--- config.mk ---
export PLATFORM = ihp-sg13g2
export DESIGN_NAME = axil_reg_slave
export DESIGN_NICKNAME = d
export VERILOG_FILES = /design/src/rtl/axil_reg_slave.sv
export SDC_FILE = /design/constraint.sdc
export NUM_CORES = 1
export LEC_CHECK = 0
export BUFFER_PORTS_ARGS = -buffer_cell sg13g2_buf_2
export CORE_MARGIN = 30
export CORE_UTILIZATION = 45
export CTS_CLUSTER_SIZE = 5
export DETAILED_ROUTE_END_ITERATION = 6
export PLACE_DENSITY = 0.71
export SYNTH_ARGS = -nofsm -noshare
export SYNTH_HDL_FRONTEND = slang
export SYNTH_SLANG_ARGS = --single-unit
--- constraint.sdc ---
create_clock -name CLK -period 1.4 [get_ports CLK]
set_input_delay 0.14 -clock CLK [delete_from_list [all_inputs] [get_ports CLK]]
set_output_delay 0.14 -clock CLK [all_outputs]
set_load 0.02 [all_outputs]
--- src/rtl/axil_reg_slave.sv ---
// AXI4-Lite slave bridging a host interconnect onto the on-chip REG_BUS.
// Writes become a single-cycle WREN; reads become a single-cycle RDEN followed
// by a bounded wait for RVLD. The write and read paths are fully independent.
module axil_reg_slave #(
  parameter int unsigned P_ADDR_WIDTH = 16,
  parameter int unsigned P_TIMEOUT    = 255
) (
  input  logic                    CLK,
  input  logic                    RST,
  // write address channel
  input  logic [31:0]             awaddr,
  input  logic [2:0]              awprot,
  input  logic                    awvalid,
  output logic                    awready,
  // write data channel
  input  logic [31:0]             wdata,
  input  logic [3:0]              wstrb,
  input  logic                    wvalid,
  output logic                    wready,
  // write response channel
  output logic [1:0]              bresp,
  output logic                    bvalid,
  input  logic                    bready,
  // read address channel
  input  logic [31:0]             araddr,
  input  logic [2:0]              arprot,
  input  logic                    arvalid,
  output logic                    arready,
  // read data channel
  output logic [31:0]             rdata,
  output logic [1:0]              rresp,
  output logic                    rvalid,
  input  logic                    rready,
  // REG_BUS master side
  output logic                    WREN,
  output logic [P_ADDR_WIDTH-1:0] WADR,
  output logic [31:0]             WDAT,
  output logic                    RDEN,
  output logic [P_ADDR_WIDTH-1:0] RADR,
  input  logic [31:0]             RDAT,
  input  logic                    RVLD
);

  localparam logic [1:0] W_IDLE  = 2'd0;
  localparam logic [1:0] W_ISSUE = 2'd1;
  localparam logic [1:0] W_RESP  = 2'd2;

  localparam logic [1:0] R_IDLE  = 2'd0;
  localparam logic [1:0] R_ISSUE = 2'd1;
  localparam logic [1:0] R_WAIT  = 2'd2;
  localparam logic [1:0] R_RESP  = 2'd3;

  localparam logic [1:0]  RESP_OKAY   = 2'b00;
  localparam logic [1:0]  RESP_SLVERR = 2'b10;
  localparam logic [31:0] ERR_DATA    = 32'hDEAD_BEEF;

  // Byte-address bits above the REG_BUS window; any of them set is an error.
  localparam logic [31:0] ADDR_OOB_MASK = ~((32'd1 << (P_ADDR_WIDTH + 2)) - 32'd1);
  // Counter value on the last R_WAIT cycle that may still accept RVLD.
  localparam logic [15:0] TIMEOUT_LAST  = 16'(P_TIMEOUT - 1);

  // ---------------------------------------------------------------------------
  // Write path
  // ---------------------------------------------------------------------------
  logic [1:0]              w_state_q, w_state_d;
  logic                    aw_held_q, aw_held_d;
  logic                    w_held_q, w_held_d;
  logic [31:0]             awaddr_q, awaddr_d;
  logic [31:0]             wdata_q, wdata_d;
  logic [3:0]              wstrb_q, wstrb_d;
  logic [P_ADDR_WIDTH-1:0] wadr_q, wadr_d;
  logic [31:0]             wdat_q, wdat_d;
  logic [1:0]              bresp_q, bresp_d;

  logic        aw_hs, w_hs, w_err;
  logic [31:0] aw_sel, w_sel;
  logic [3:0]  strb_sel;

  assign awready = ~RST & (w_state_q == W_IDLE) & ~aw_held_q;
  assign wready  = ~RST & (w_state_q == W_IDLE) & ~w_held_q;
  assign bvalid  = ~RST & (w_state_q == W_RESP);
  assign WREN    = ~RST & (w_state_q == W_ISSUE);
  assign bresp   = bresp_q;
  assign WADR    = wadr_q;
  assign WDAT    = wdat_q;

  assign aw_hs = awvalid & awready;
  assign w_hs  = wvalid & wready;

  // Use the live channel value in the cycle it is accepted, else the held copy,
  // so the decision can be made in the same cycle as the last handshake.
  assign aw_sel   = aw_held_q ? awaddr_q : awaddr;
  assign w_sel    = w_held_q ? wdata_q : wdata;
  assign strb_sel = w_held_q ? wstrb_q : wstrb;
  assign w_err    = (strb_sel != 4'hF) | (|(aw_sel & ADDR_OOB_MASK));

  // Write FSM next state: capture AW/W independently, then issue or reject.
  always_comb begin
    w_state_d = w_state_q;
    aw_held_d = aw_held_q;
    w_held_d  = w_held_q;
    awaddr_d  = awaddr_q;
    wdata_d   = wdata_q;
    wstrb_d   = wstrb_q;
    wadr_d    = wadr_q;
    wdat_d    = wdat_q;
    bresp_d   = bresp_q;
    case (w_state_q)
      W_IDLE: begin
        if (aw_hs) begin
          aw_held_d = 1'b1;
          awaddr_d  = awaddr;
        end
        if (w_hs) begin
          w_held_d = 1'b1;
          wdata_d  = wdata;
          wstrb_d  = wstrb;
        end
        if ((aw_held_q | aw_hs) & (w_held_q | w_hs)) begin
          if (w_err) begin
            w_state_d = W_RESP;
            bresp_d   = RESP_SLVERR;
          end else begin
            w_state_d = W_ISSUE;
            wadr_d    = aw_sel[P_ADDR_WIDTH+1:2];
            wdat_d    = w_sel;
          end
        end
      end
      W_ISSUE: begin
        w_state_d = W_RESP;
        bresp_d   = RESP_OKAY;
      end
      W_RESP: begin
        if (bready) begin
          w_state_d = W_IDLE;
          aw_held_d = 1'b0;
          w_held_d  = 1'b0;
        end
      end
      default: w_state_d = W_IDLE;
    endcase
  end

  // Write path registers with synchronous reset.
  always_ff @(posedge CLK) begin
    if (RST) begin
      w_state_q <= W_IDLE;
      aw_held_q <= 1'b0;
      w_held_q  <= 1'b0;
      awaddr_q  <= '0;
      wdata_q   <= '0;
      wstrb_q   <= '0;
      wadr_q    <= '0;
      wdat_q    <= '0;
      bresp_q   <= RESP_OKAY;
    end else begin
      w_state_q <= w_state_d;
      aw_held_q <= aw_held_d;
      w_held_q  <= w_held_d;
      awaddr_q  <= awaddr_d;
      wdata_q   <= wdata_d;
      wstrb_q   <= wstrb_d;
      wadr_q    <= wadr_d;
      wdat_q    <= wdat_d;
      bresp_q   <= bresp_d;
    end
  end

  // ---------------------------------------------------------------------------
  // Read path
  // ---------------------------------------------------------------------------
  logic [1:0]              r_state_q, r_state_d;
  logic [P_ADDR_WIDTH-1:0] radr_q, radr_d;
  logic [31:0]             rdata_q, rdata_d;
  logic [1:0]              rresp_q, rresp_d;
  logic [15:0]             cnt_q, cnt_d;
  logic                    ar_hs;

  assign arready = ~RST & (r_state_q == R_IDLE);
  assign rvalid  = ~RST & (r_state_q == R_RESP);
  assign RDEN    = ~RST & (r_state_q == R_ISSUE);
  assign RADR    = radr_q;
  assign rdata   = rdata_q;
  assign rresp   = rresp_q;

  assign ar_hs = arvalid & arready;

  // Read FSM next state: issue RDEN, wait for RVLD with timeout, respond.
  always_comb begin
    r_state_d = r_state_q;
    radr_d    = radr_q;
    rdata_d   = rdata_q;
    rresp_d   = rresp_q;
    cnt_d     = cnt_q;
    case (r_state_q)
      R_IDLE: begin
        if (ar_hs) begin
          if (|(araddr & ADDR_OOB_MASK)) begin
            r_state_d = R_RESP;
            rresp_d   = RESP_SLVERR;
            rdata_d   = ERR_DATA;
          end else begin
            r_state_d = R_ISSUE;
            radr_d    = araddr[P_ADDR_WIDTH+1:2];
          end
        end
      end
      R_ISSUE: begin
        cnt_d = '0;
        if (RVLD) begin
          r_state_d = R_RESP;
          rdata_d   = RDAT;
          rresp_d   = RESP_OKAY;
        end else begin
          r_state_d = R_WAIT;
        end
      end
      R_WAIT: begin
        cnt_d = cnt_q + 16'd1;
        if (RVLD) begin
          r_state_d = R_RESP;
          rdata_d   = RDAT;
          rresp_d   = RESP_OKAY;
        end else if (cnt_q == TIMEOUT_LAST) begin
          r_state_d = R_RESP;
          rdata_d   = ERR_DATA;
          rresp_d   = RESP_SLVERR;
        end
      end
      R_RESP: begin
        if (rready) r_state_d = R_IDLE;
      end
      default: r_state_d = R_IDLE;
    endcase
  end

  // Read path registers with synchronous reset.
  always_ff @(posedge CLK) begin
    if (RST) begin
      r_state_q <= R_IDLE;
      radr_q    <= '0;
      rdata_q   <= '0;
      rresp_q   <= RESP_OKAY;
      cnt_q     <= '0;
    end else begin
      r_state_q <= r_state_d;
      radr_q    <= radr_d;
      rdata_q   <= rdata_d;
      rresp_q   <= rresp_d;
      cnt_q     <= cnt_d;
    end
  end

  // Protection bits and byte-lane address bits carry no meaning on REG_BUS.
  logic unused_bits;
  assign unused_bits = ^{awprot, arprot, aw_sel[1:0], araddr[1:0]};

endmodule

## Word level (Yosys, flattened, before mapping)

Index checks and enable logic that the tools add are counted.

- Add/sub/neg operators: 1
- Equality and inequality tests: 17
- Muxes and demuxes: 35
- Bitwise operators: 20
- Reduce and logical (&&, ||, !) cells: 18

Operators with widths:

| operator | count |
|---|---|
| 32-bit 2-to-1 mux | 7 |
| 32-bit one-hot mux with 3 select lines | 1 |
| 16-bit one-hot mux with 2 select lines | 1 |
| 2-bit 2-to-1 mux | 15 |
| 14-bit OR reduction | 2 |
| 3-bit AND reduction | 6 |
| 16-bit by 1-bit adder with 16-bit output (second input constant) | 1 |
| 16-bit by 8-bit equality test with 1-bit output (second input constant) | 1 |
| 2-bit != test (second input constant) | 7 |
| 1-bit bitwise AND | 12 |
| 2-bit one-hot mux with 3 select lines | 2 |
| 2-bit one-hot mux with 4 select lines | 1 |
| 2-bit equality test (second input constant) | 3 |
| 2-bit AND reduction | 3 |
| 2-bit nonzero test | 3 |
| 1-bit inverter | 5 |
| 5-bit AND reduction | 1 |
| 2-bit by 1-bit equality test with 1-bit output (second input constant) | 2 |
| 2-bit zero test | 2 |
| 1-bit 2-to-1 mux | 4 |
| 4-bit 2-to-1 mux | 1 |
| 2-bit by 1-bit != test with 1-bit output (second input constant) | 2 |
| 4-bit != test (second input constant) | 1 |
| 1-bit one-hot mux with 2 select lines | 2 |
| other kinds (4) | 6 |

- Bits in registers: 190
- Input bits: 146
- Output and inout bits: 107
- Word-level logic and storage cells: 105

## Depth between registers and ports, before layout

Gate-level depths: netlist (run 1).

- Depth after elaboration: 8
- Mapped depth: 9
- Mapped depth without buffers: 5

## Worst setup path before layout (run 1)

Ideal clock, no wire load.

- Path type: register to register
- Start: register w_state_q[1]
- End: register wdata_q[28]
- Library setup time: 127 ps
- Data arrival time: 1104 ps
- Required time: 1273 ps
- Path slack: 170 ps
- Stages on the path, launching flop included: 9
- Path buffers: 3
- Period minus slack after synthesis: 1230 ps
- Cells stage by stage: dfrbpq_1 buf_2 nor3_2 nor2b_1 and2_1 buf_2 buf_2 nand2_1 a21oi_1

- Cells in the longest elaborated chain, start to end: 5

RTL lines:

| item | line | text |
|---|---|---|
| start, declared | 65 | `logic [1:0] w_state_q, w_state_d;` |
| start signal, assigned | 158 | `w_state_q <= w_state_d;` |
| 2-bit zero test | 80 | `assign wready = ~RST & (w_state_q == W_IDLE) & ~w_held_q;` |
| 1-bit bitwise AND (2 in series) | 80 |  |
| net wready | 19 | `output logic wready,` |
| 1-bit bitwise AND | 88 | `assign w_hs = wvalid & wready;` |
| 2-bit AND reduction (no line) | n/a |  |
| end signal, assigned | 162 | `wdata_q <= wdata_d;` |
| end, declared | 69 | `logic [31:0] wdata_q, wdata_d;` |

The timed path passes the listed nets, and every way through them passes these cells.
A chain may end at the register's enable or synchronous reset.

## Worst setup path after layout (run 1)

- Start: register r_state_q[1]
- End: register rdata_q[22] (netlist: rdata[22])

- Cells in the longest elaborated chain, start to end: 5
- Elaborated cells on any way between the ends: 12
- Those cells by class: eq/ne: 6; mux: 1; bitwise: 2; reduce/logical: 3

RTL lines:

| item | line | text |
|---|---|---|
| start, declared | 173 | `logic [1:0] r_state_q, r_state_d;` |
| start signal, assigned | 247 | `r_state_q <= r_state_d;` |
| 2-bit zero test | 180, 196 |  |
| 1-bit bitwise AND | 180 | `assign arready = ~RST & (r_state_q == R_IDLE);` |
| 1-bit bitwise AND | 187 | `assign ar_hs = arvalid & arready;` |
| 2-bit != test (no line) | n/a |  |
| 5-bit AND reduction (no line) | n/a |  |
| end signal, assigned | 249 | `rdata_q <= rdata_d;` |
| end, declared | 175 | `logic [31:0] rdata_q, rdata_d;` |

Several ways; a longest one is shown, not always the timed one.

==> reports/results.tsv, run 1 <==
stage	metric	value	unit
die	IO Pins	253	
power	part of the power in registers	53.1	%
timing	RSZ-0062 raised after global routing	yes	
worst_setup_path	CP cell instances	buf_4 > nor2_1 > nand2_1 > and3_2 > buf_2 > buf_2 > nand4_1 > a21oi_1	
worst_setup_path	WP data arrival	1.63	ns
worst_setup_path	Worst Setup Start Kind	register	
drt	drt wl/cell	26.1	um
power	Psw	2.67	mW
die	Initial Util	45.9	%
clocking	Reg clk slew, reported paths	0.03	ns
placed_design	dpl cells	1546	
logic_synthesis	Post-Syn Area per Cell	16.2	um^2
global_route	vias in the first global route	9553	
drt	DR pass1 iterations	5	
die	tap cells	0	
logic_synthesis	Main synth FF type	dfrbpq_1	
finish	fin nets	1859	
logic_synthesis	Yosys top cell by area	dfrbpq_1	
logic_synthesis	Yosys reg bits	186	
drt	Vias/cell	5.51	
logic_synthesis	sequential share of the synthesized area	52.7	%
drt	# DRC	0	
power	P_leak	989	nW
power	Power Density	578	mW/mm^2
logic_synthesis	simple-gate share of the synthesized area	24.2	%
power	Internal Pwr Total	11.6	mW
placed_design	port bufs	240	
global_route	global-route wire length before repair	67400	um
timing	Hold Vio Cnt, Final	0	
drt	1st-iter DRT viols	508	
power	Clock Power Share	35.6	%
status	failing checks	max-fanout violations	
power	Max IR drop VDD	19.0	mV
power	combinational share of power	11.3	%
drt	antenna viol nets, final	0	
logic_synthesis	mux contribution to synthesized area	5.67	%
timing	Least-Margin Pin Slew	0.258	ns
finish	filler cell count	1820	
clocking	H-tree depth	5	
logic_synthesis	synth unique cells	32	
die	Vert. Die Dim	256	um
finish	fraction of final layout cells sized beyond drive strength 1	19.9	%
logic_synthesis	Synth top area share	52.7	%
logic_synthesis	Compound-Gate Fraction of Synth Area	11.6	%
placed_design	Final GP Congestion	0.617	
die	die area	0.0655	mm^2
finish	commonest non-fill, non-tap cell in the layout	buf_2	
timing	max frequency	715	MHz
worst_setup_path	WS Path Type	register to register	
timing	Slew Viols, Final	0	
timing	Final Skew	0.0141	ns
global_route	initial antenna violation count	0	
die	Die X-Extent	256	um
logic_synthesis	combinational family with the most area after synthesis	simple AND/OR/NAND/NOR gates	
worst_setup_path	Critical Path Sink Type	register	
logic_synthesis	Ys Warns	1	
logic_synthesis	Syn Inst Count	1068	
global_route	largest net degree at the start of global routing	17	
logic_synthesis	synth top area cells	dfrbpq_1 53%, nand2_1 10%, a21oi_1 9.5%	
clocking	clock buffer depth	3	
job	max capacitance violation total	0	
finish	non-filler cells, final	1717	
worst_setup_path	Critical Path RT	1.64	ns
timing	Tmin final	1.40	ns
die	Std-Cell Rows	51	
finish	# diodes	0	
logic_synthesis	Mapped Area	0.0173	mm^2
timing	final period utilization	99.9	%
timing	Worst Hold Slack	0.0182	ns
clocking	Num CTS Buffers	49	
worst_setup_path	CP peak stage delay	0.24	ns
status	outcome	complete, but fails checks	
clocking	Sink Count	186	
placed_design	DPL Wire Length	32900	um
power	total chip power	14.3	mW
worst_setup_path	most numerous cell on the critical path	buf_2	
timing	setup violators final	0	
finish	most frequent cells in the layout	257 x buf_2, 240 x nand2_1, 186 x tiehi	
drt	WL final	44900	um
worst_setup_path	critical path's slowest cell	dfrbpq_1	
timing	max-fanout violation count	1	
clocking	CTS tree	built	
drt	vias	9465	
worst_setup_path	CP Max Fanout	8	
power	Net Sw Frac	18.7	%
die	core footprint	0.0377	mm^2
clocking	Skew-Pair Late Insertion Delay	0.38	ns
logic_synthesis	XOR/XNOR share of the synthesized area	0.0840	%
global_route	gr ovfl total	0	
global_route	Total Routing Usage GR	8.92	%
worst_hold_path	Worst Hold Class	primary input to register	
timing	worst relative slew slack	89.7	%
finish	Area Growth Syn to Fin	43.4	%
clocking	clk root buf	buf_8	
## timing repair
item,in CTS,in global routing
setup buffers,1,4
hold buffers,111,0
gates resized for setup,3,19
setup endpoints to repair,51,72
hold endpoints to repair,111,0
pin swaps,2,10
## path summary, 6_finish.rpt
check / end / slack (ns) / start / depth (start not counted)
setup / recovery: rdata[22]$_SDFFE_PP0P_ / 0.001 / r_state_q[1]$_SDFFE_PP0P_ / 8
hold / removal: r_state_q[0]$_SDFFE_PP0P_ / 0.02 / rready / 4
hold reg to reg: RADR[4]$_SDFFE_PP0P_ / 0.29 / RADR[4]$_SDFFE_PP0P_ / 2
setup reg to reg: rdata[22]$_SDFFE_PP0P_ / 0.001 / r_state_q[1]$_SDFFE_PP0P_ / 8
## power by group through the flow
stage                     Sequential, mW  Combinational [mW]  Clock (mW)
after floorplan                     7.71               0.727           0
after global placement              7.66                1.32           0
after detailed placement            7.67                1.34           0
after CTS                           7.61                1.55        5.13
after global routing                7.63                1.75        5.38
final                               7.61                1.62        5.10
## cells by family (layout without fill, tap and decap cells)
family                 Yosys count  in the layout
XOR/XNOR                         1              1
buffers and inverters          110            573
other                            2            188
multiplexers                    54             54
AND/OR/NAND/NOR                499            499
flip-flops                     186            186
AO/OA/AOI/OAI                  216            216
## sequential cells by signal (all words and copies together), names as in the netlist
register   flops
WDAT          32
rdata         32
wdata_q       32
awaddr_q      30
RADR          16
WADR          16
cnt_q         16
wstrb_q        4
r_state_q      2
w_state_q      2
aw_held_q      1
bresp          1
rresp          1
w_held_q       1
## per-layer routing
layer | up-vias | wire [um] | track usage [%]
Metal5 | - | 182 | 0.0793
Metal4 | 13 | 1670 | 0.343
Metal3 | 288 | 20100 | 14.4
Metal2 | 4307 | 22900 | 21.6
Metal1 | 4857 | - | -
## synthesized netlist by cell type (5+ instances only)
master	instances
buf_4	5
nor4_1	36
a21o_1	6
nor2_1	24
and2_1	5
buf_2	31
nor2b_1	63
buf_1	58
a21oi_1	181
o21ai_1	25
buf_8	6
nand3_1	10
nand2b_1	50
nand2_1	241
dfrbpq_1	186
mux2_1	54
nand4_1	18
nor3_1	39
or2_1	5
inv_1	10
## stage by stage
stage	utilization (%)	setup WS [ns]	cell area (um^2)	setup TNS [ns]
after floorplan	-	0.170	18600	0
after global placement	56.3	-0.00822	21200	-0.0559
after detailed placement	56.4	-0.0553	21200	-1.58
after CTS	65.3	0.00475	24600	0
after global routing	65.8	-0.0614	24800	-0.828
final	65.8	0.00150	24800	0
## layout make-up
cell class / instances / area [um^2] / share of cell area [%]
Clock buffer: 49 / 1500 / 6.07
Multi-Input combinational cell: 770 / 7230 / 29.2
Sequential cell: 186 / 9110 / 36.8
Tie cell: 188 / 1360 / 5.51
Inverter: 10 / 54.4 / 0.220
Timing Repair Buffer: 508 / 5460 / 22.1
Clock inverter: 6 / 32.7 / 0.132
## worst max-delay path: cells and delay by family, from the launching register on
kind	cells	cell delay, ns
compound gates	1	0.14
flops	1	0.24
buf+inv	3	0.39
simple gates	4	0.50
Note: power is estimated with default switching activity, not from simulation.
==> run 2: changes to the inputs <==
Settings changed: RECOVER_POWER from default to 25.
==> run 2 against run 1 <==
  * The flow still finishes with violations (max-fanout violations)
  * Cell count unchanged
  * Worst hold slack about the same
  * Sequential power about the same
  * Clock skew about the same
  * Power decreased by 0.12%
  * Count of clock-buffer cells in the layout unchanged
==> reports/results.tsv, run 2 (synthesis results as in run 1) <==
stage	metric	value	unit
timing	Final Skew	0.0144	ns
clocking	Reg clk slew, reported paths	0.03	ns
global_route	global-route wire length before repair	67400	um
worst_setup_path	WP data arrival	1.62	ns
finish	multi-input logic area	0.00723	mm^2
worst_setup_path	CP cell instances	buf_4 > nor2_1 > nand2_1 > and3_2 > buf_2 > buf_2 > nand4_1 > a21oi_1	
clocking	Num CTS Buffers	49	
timing	Worst Hold Slack	0.0182	ns
die	Std-Cell Rows	51	
drt	DR pass1 iterations	5	
status	failing checks	max-fanout violations	
status	outcome	complete, but fails checks	
finish	non-filler cells, final	1717	
timing	Tmin final	1.38	ns
finish	FF+latch area	0.00911	mm^2
finish	design area	0.0247	mm^2
die	tap cells	0	
clocking	clk root buf	buf_8	
finish	# diodes	0	
placed_design	dpl cells	1546	
worst_setup_path	Critical Path RT	1.64	ns
finish	Area Growth Syn to Fin	42.8	%
worst_setup_path	critical path's slowest cell	dfrbpq_1	
die	IO Pins	253	
timing	setup violators final	0	
timing	worst relative slew slack	89.7	%
placed_design	placed inst area	0.0212	mm^2
global_route	largest net degree at the start of global routing	17	
global_route	gr ovfl total	0	
finish	fraction of final layout cells sized beyond drive strength 1	16.5	%
worst_setup_path	R2R Path End	rdata[22]$_SDFFE_PP0P_	
worst_setup_path	most numerous cell on the critical path	buf_2	
drt	# DRC	0	
die	Initial Util	45.9	%
drt	1st-iter DRT viols	549	
worst_setup_path	worst-case reg-to-reg path depth	8	
finish	most frequent cells in the layout	240 x nand2_1, 199 x buf_2, 186 x tiehi	
placed_design	port bufs	240	
global_route	initial antenna violation count	0	
worst_setup_path	reg-to-reg startpoint	r_state_q[1]$_SDFFE_PP0P_	
placed_design	DPL Wire Length	32900	um
clocking	clock buffer depth	3	
global_route	vias in the first global route	9553	
die	Vert. Die Dim	256	um
placed_design	Final GP Congestion	0.617	
drt	drt wl/cell	26.1	um
worst_hold_path	Worst Hold Class	primary input to register	
drt	Vias/cell	5.50	
finish	filler cell count	1850	
clocking	CTS tree	built	
clocking	H-tree depth	5	
die	Die X-Extent	256	um
worst_setup_path	WS Path Type	register to register	
drt	WL final	44800	um
global_route	Total Routing Usage GR	8.92	%
clocking	Skew-Pair Late Insertion Delay	0.38	ns
drt	vias	9436	
job	max capacitance violation total	0	
drt	antenna viol nets, final	0	
finish	fin nets	1859	
finish	commonest non-fill, non-tap cell in the layout	nand2_1	
timing	final period utilization	98.6	%
worst_setup_path	Setup crit start	r_state_q[1]$_SDFFE_PP0P_	
power	Power Density	580	mW/mm^2
clocking	Sink Count	186	
die	die area	0.0655	mm^2
worst_setup_path	CP Max Fanout	8	
timing	RSZ-0062 raised after global routing	yes	
worst_setup_path	Setup crit end	rdata[22]$_SDFFE_PP0P_	
power	Max IR drop VDD	17.1	mV
timing	Slew Viols, Final	0	
timing	Least-Margin Pin Slew	0.258	ns
worst_setup_path	CP peak stage delay	0.24	ns
power	P_leak	986	nW
worst_setup_path	Worst Setup Start Kind	register	
worst_setup_path	R2R setup slack	0.02	ns
power	total chip power	14.3	mW
worst_setup_path	Critical Path Sink Type	register	
timing	Hold Vio Cnt, Final	0	
die	core footprint	0.0377	mm^2
timing	max frequency	725	MHz
timing	max-fanout violation count	1	
run 2: cell types whose count changed in the layout (fill, tap and decap cells not counted):
cell / change
buf_1: +58
buf_2: -58
run 2: power breakdown:
group / switching [mW] / total (mW) / internal, mW
clock network: 1.69 / 5.09 / 3.40
logic: 0.886 / 1.60 / 0.716
registers: 0.0956 / 7.61 / 7.52
run 2: what timing repair did:
action                                 CTS  global route
endpoints found under the hold margin  111             0
hold buffers                           111             0
setup buffers                            1             4
gates resized for setup                  3            19
pin swaps                                2            10
setup endpoints to repair               51            72
run 2: through the flow:
stage	setup WS (ns)	utilization, %	setup TNS, ns
floorplan	0.170	-	0
global route	-0.0614	65.5	-0.828
finish	0.0199	65.5	0
CTS	0.00475	65.3	0
detailed placement	-0.0553	56.4	-1.58
global placement	-0.00822	56.3	-0.0559
run 2: per-layer routing:
layer	track usage (%)	wire length, um
Metal5	0.0793	158
Metal4	0.343	1850
Metal3	14.4	20100
Metal2	21.6	22700
run 2: critical path, delay by kind of cell (launching register included):
| family | cells | cell delay, ns |
|---|---|---|
| DFF | 1 | 0.24 |
| and+or+nand+nor | 4 | 0.49 |
| buffers and inverters | 3 | 0.37 |
| AOI/OAI and AO/OA | 1 | 0.13 |
run 2: cell type report:
type	count	area share, %
clock inverter	6	0.132
clock buffer	49	6.10
multi-input combinational	770	29.3
sequential	186	37.0
timing repair buffer	508	21.7
inverter	10	0.221
tie	188	5.53
run 2: worst min path at each step:
stage,from,end,cells past startpoint
final,rready,r_state_q[0]$_SDFFE_PP0P_,4
after global routing,RDAT[31],rdata[31]$_SDFFE_PP0P_,3
after CTS,rready,r_state_q[0]$_SDFFE_PP0P_,4
after detailed placement,rdata[10]$_SDFFE_PP0P_,rdata[10]$_SDFFE_PP0P_,2
after global placement,rdata[10]$_SDFFE_PP0P_,rdata[10]$_SDFFE_PP0P_,2
after floorplan,araddr[2],RADR[0]$_SDFFE_PP0P_,2
==> run 3: changes to the inputs <==
Settings changed: CORE_UTILIZATION 45 to 51, PLACE_DENSITY 0.71 to 0.79.
==> run 3 against run 2 <==
  * The run still ends with max-fanout violations unresolved
  * Power about the same
  * Via count increased by 2.8%
  * Routed wire length increased by 5.1%
  * Count of clock-buffer cells in the layout unchanged
  * Sequential share of layout area increased by 0.13 points
  * Clock skew increased by 0.0020 ns
  * Highest routed layer unchanged
  * Fmax decreased by 0.34%
  * Register-to-register slack about the same
==> reports/results.tsv, run 3 (synthesis results as in run 1) <==
stage	metric	value	unit
clocking	Sink Count	186	
worst_setup_path	critical path's slowest cell	dlygate4sd3_1	
worst_setup_path	WS Path Type	primary input to register	
drt	Vias/cell	5.66	
timing	max-fanout violation count	1	
clocking	Reg clk slew, reported paths	0.03	ns
timing	setup violators final	0	
clocking	Num CTS Buffers	49	
drt	vias	9704	
power	Max IR drop VDD	9.37	mV
die	Initial Util	51.9	%
worst_setup_path	Worst Setup Start Kind	primary input	
die	tap cells	0	
die	Std-Cell Rows	48	
clocking	CTS tree	built	
die	Die X-Extent	244	um
global_route	Total Routing Usage GR	10.2	%
global_route	gr ovfl total	0	
worst_setup_path	CP peak stage delay	0.36	ns
drt	antenna viol nets, final	0	
finish	design area	0.0246	mm^2
worst_hold_path	Worst Hold Class	primary input to register	
timing	max frequency	722	MHz
drt	1st-iter DRT viols	706	
timing	final period utilization	98.9	%
finish	fin nets	1857	
worst_setup_path	R2R Path End	WDAT[28]$_SDFFE_PP0P_	
clocking	clock buffer depth	3	
worst_setup_path	worst-case reg-to-reg path depth	7	
worst_setup_path	R2R setup slack	0.03	ns
die	Vert. Die Dim	244	um
timing	Hold Vio Cnt, Final	0	
clocking	H-tree depth	5	
finish	fraction of final layout cells sized beyond drive strength 1	16.4	%
worst_setup_path	reg-to-reg startpoint	awaddr_q[29]$_SDFFE_PP0P_	
finish	# diodes	0	
placed_design	port bufs	240	
die	core footprint	0.0333	mm^2
worst_setup_path	Setup crit start	awaddr[26]	
placed_design	DPL Wire Length	32600	um
drt	drt wl/cell	27.5	um
timing	RSZ-0062 raised after global routing	yes	
finish	most frequent cells in the layout	240 x nand2_1, 196 x buf_2, 186 x tiehi	
global_route	initial antenna violation count	0	
global_route	vias in the first global route	9608	
power	Power Density	582	mW/mm^2
drt	DR pass1 iterations	5	
worst_setup_path	Critical Path RT	1.65	ns
die	IO Pins	253	
drt	Metal3 routed WL	19400	um
worst_setup_path	Setup crit end	WDAT[28]$_SDFFE_PP0P_	
global_route	largest net degree at the start of global routing	17	
timing	Tmin final	1.38	ns
timing	worst relative slew slack	89.9	%
die	die area	0.0596	mm^2
placed_design	Final GP Congestion	0.615	
power	P_leak	731	nW
placed_design	placed inst area	0.0211	mm^2
worst_setup_path	WP data arrival	1.64	ns
job	max capacitance violation total	0	
power	total chip power	14.3	mW
finish	filler cell count	1418	
drt	WL final	47100	um
worst_setup_path	CP Max Fanout	8	
finish	Area Growth Syn to Fin	42.3	%
global_route	global-route wire length before repair	68700	um
status	outcome	complete, but fails checks	
drt	Routed Metal2 length	24300	um
timing	Slew Viols, Final	0	
status	failing checks	max-fanout violations	
drt	# DRC	0	
timing	Final Skew	0.0163	ns
drt	Metal4 wire length	3340	um
clocking	Skew-Pair Late Insertion Delay	0.38	ns
worst_setup_path	CP cell instances	dlygate4sd3_1 > buf_2 > nor3_1 > nand4_1 > o21ai_1 > nand3_1 > buf_8 > buf_16 > mux2_1	
timing	Least-Margin Pin Slew	0.252	ns
clocking	clk root buf	buf_8	
finish	commonest non-fill, non-tap cell in the layout	nand2_1	
worst_setup_path	Critical Path Sink Type	register	
## run 3: cell types whose count changed in the layout (fill, tap and decap cells not counted), sizes merged
cell and delta:
buf -3, dlygate4sd3 +1
## run 3: power by group
part	switching, mW	internal (mW)	total (mW)
Clock	1.70	3.40	5.10
Combinational	0.902	0.690	1.59
Sequential	0.111	7.52	7.63
Total	2.71	11.6	14.3
## run 3: what timing repair did
action                                 4_1_cts  5_1_grt
endpoints found under the hold margin      111        1
gates cloned                                 0        0
resized for setup                            2       34
setup buffers                                0        8
hold buffers                               111        1
pin swaps                                    0        6
setup endpoints to repair                    2      114
## run 3: worst max-delay path, delay by kind of cell
kind	cells	cell delay [ns]
AO/OA/AOI/OAI	1	0.12
buffers and inverters	4	0.69
multiplexers	1	0.15
AND/OR/NAND/NOR	3	0.52
## run 3: through the flow
step	utilization [%]	setup slack, ns	std cells	hold slack (ns)	TNS (ns)
floorplan	-	0.170	1254	0.246	0
global placement	63.4	0.0634	1540	0.281	0
detailed placement	63.4	0.0149	1540	0.286	0
CTS	73.5	0.00548	1706	0.000458	0
global route	73.9	-0.0678	1715	0.0138	-1.51
finish	73.9	0.0151	1715	0.0351	0
## run 3: metal layers
| layer | global-route usage [%] | vias to the layer above | part of all wire [%] |
|---|---|---|---|
| Metal1 | - | 4859 | - |
| Metal2 | 25.9 | 4411 | 52 |
| Metal3 | 15.2 | 430 | 41 |
| Metal4 | 0.758 | 4 | 7.1 |
| Metal5 | 0 | - | 0.011 |
## run 3: final cells by class
class	instances	area, um^2	share of cell area, %
Inverter	10	54.4	0.221
Sequential cell	186	9120	37.1
Clock buffer	49	1500	6.12
Multi-Input combinational cell	770	7250	29.5
Tie cell	188	1360	5.55
Clock inverter	6	32.7	0.133
Timing Repair Buffer	506	5260	21.4
## run 3: worst min-delay path by stage
stage          slack, ns              startpoint  cells past startpoint                     end
2_1_floorplan       0.25               araddr[2]                      2    RADR[0]$_SDFFE_PP0P_
3_3_place_gp        0.28  rdata[10]$_SDFFE_PP0P_                      2  rdata[10]$_SDFFE_PP0P_
3_5_place_dp        0.29  rdata[10]$_SDFFE_PP0P_                      2  rdata[10]$_SDFFE_PP0P_
4_1_cts           0.0005                RDAT[15]                      3  rdata[15]$_SDFFE_PP0P_
5_1_grt             0.01                RDAT[11]                      3  rdata[11]$_SDFFE_PP0P_
6_report            0.04                RDAT[11]                      3  rdata[11]$_SDFFE_PP0P_
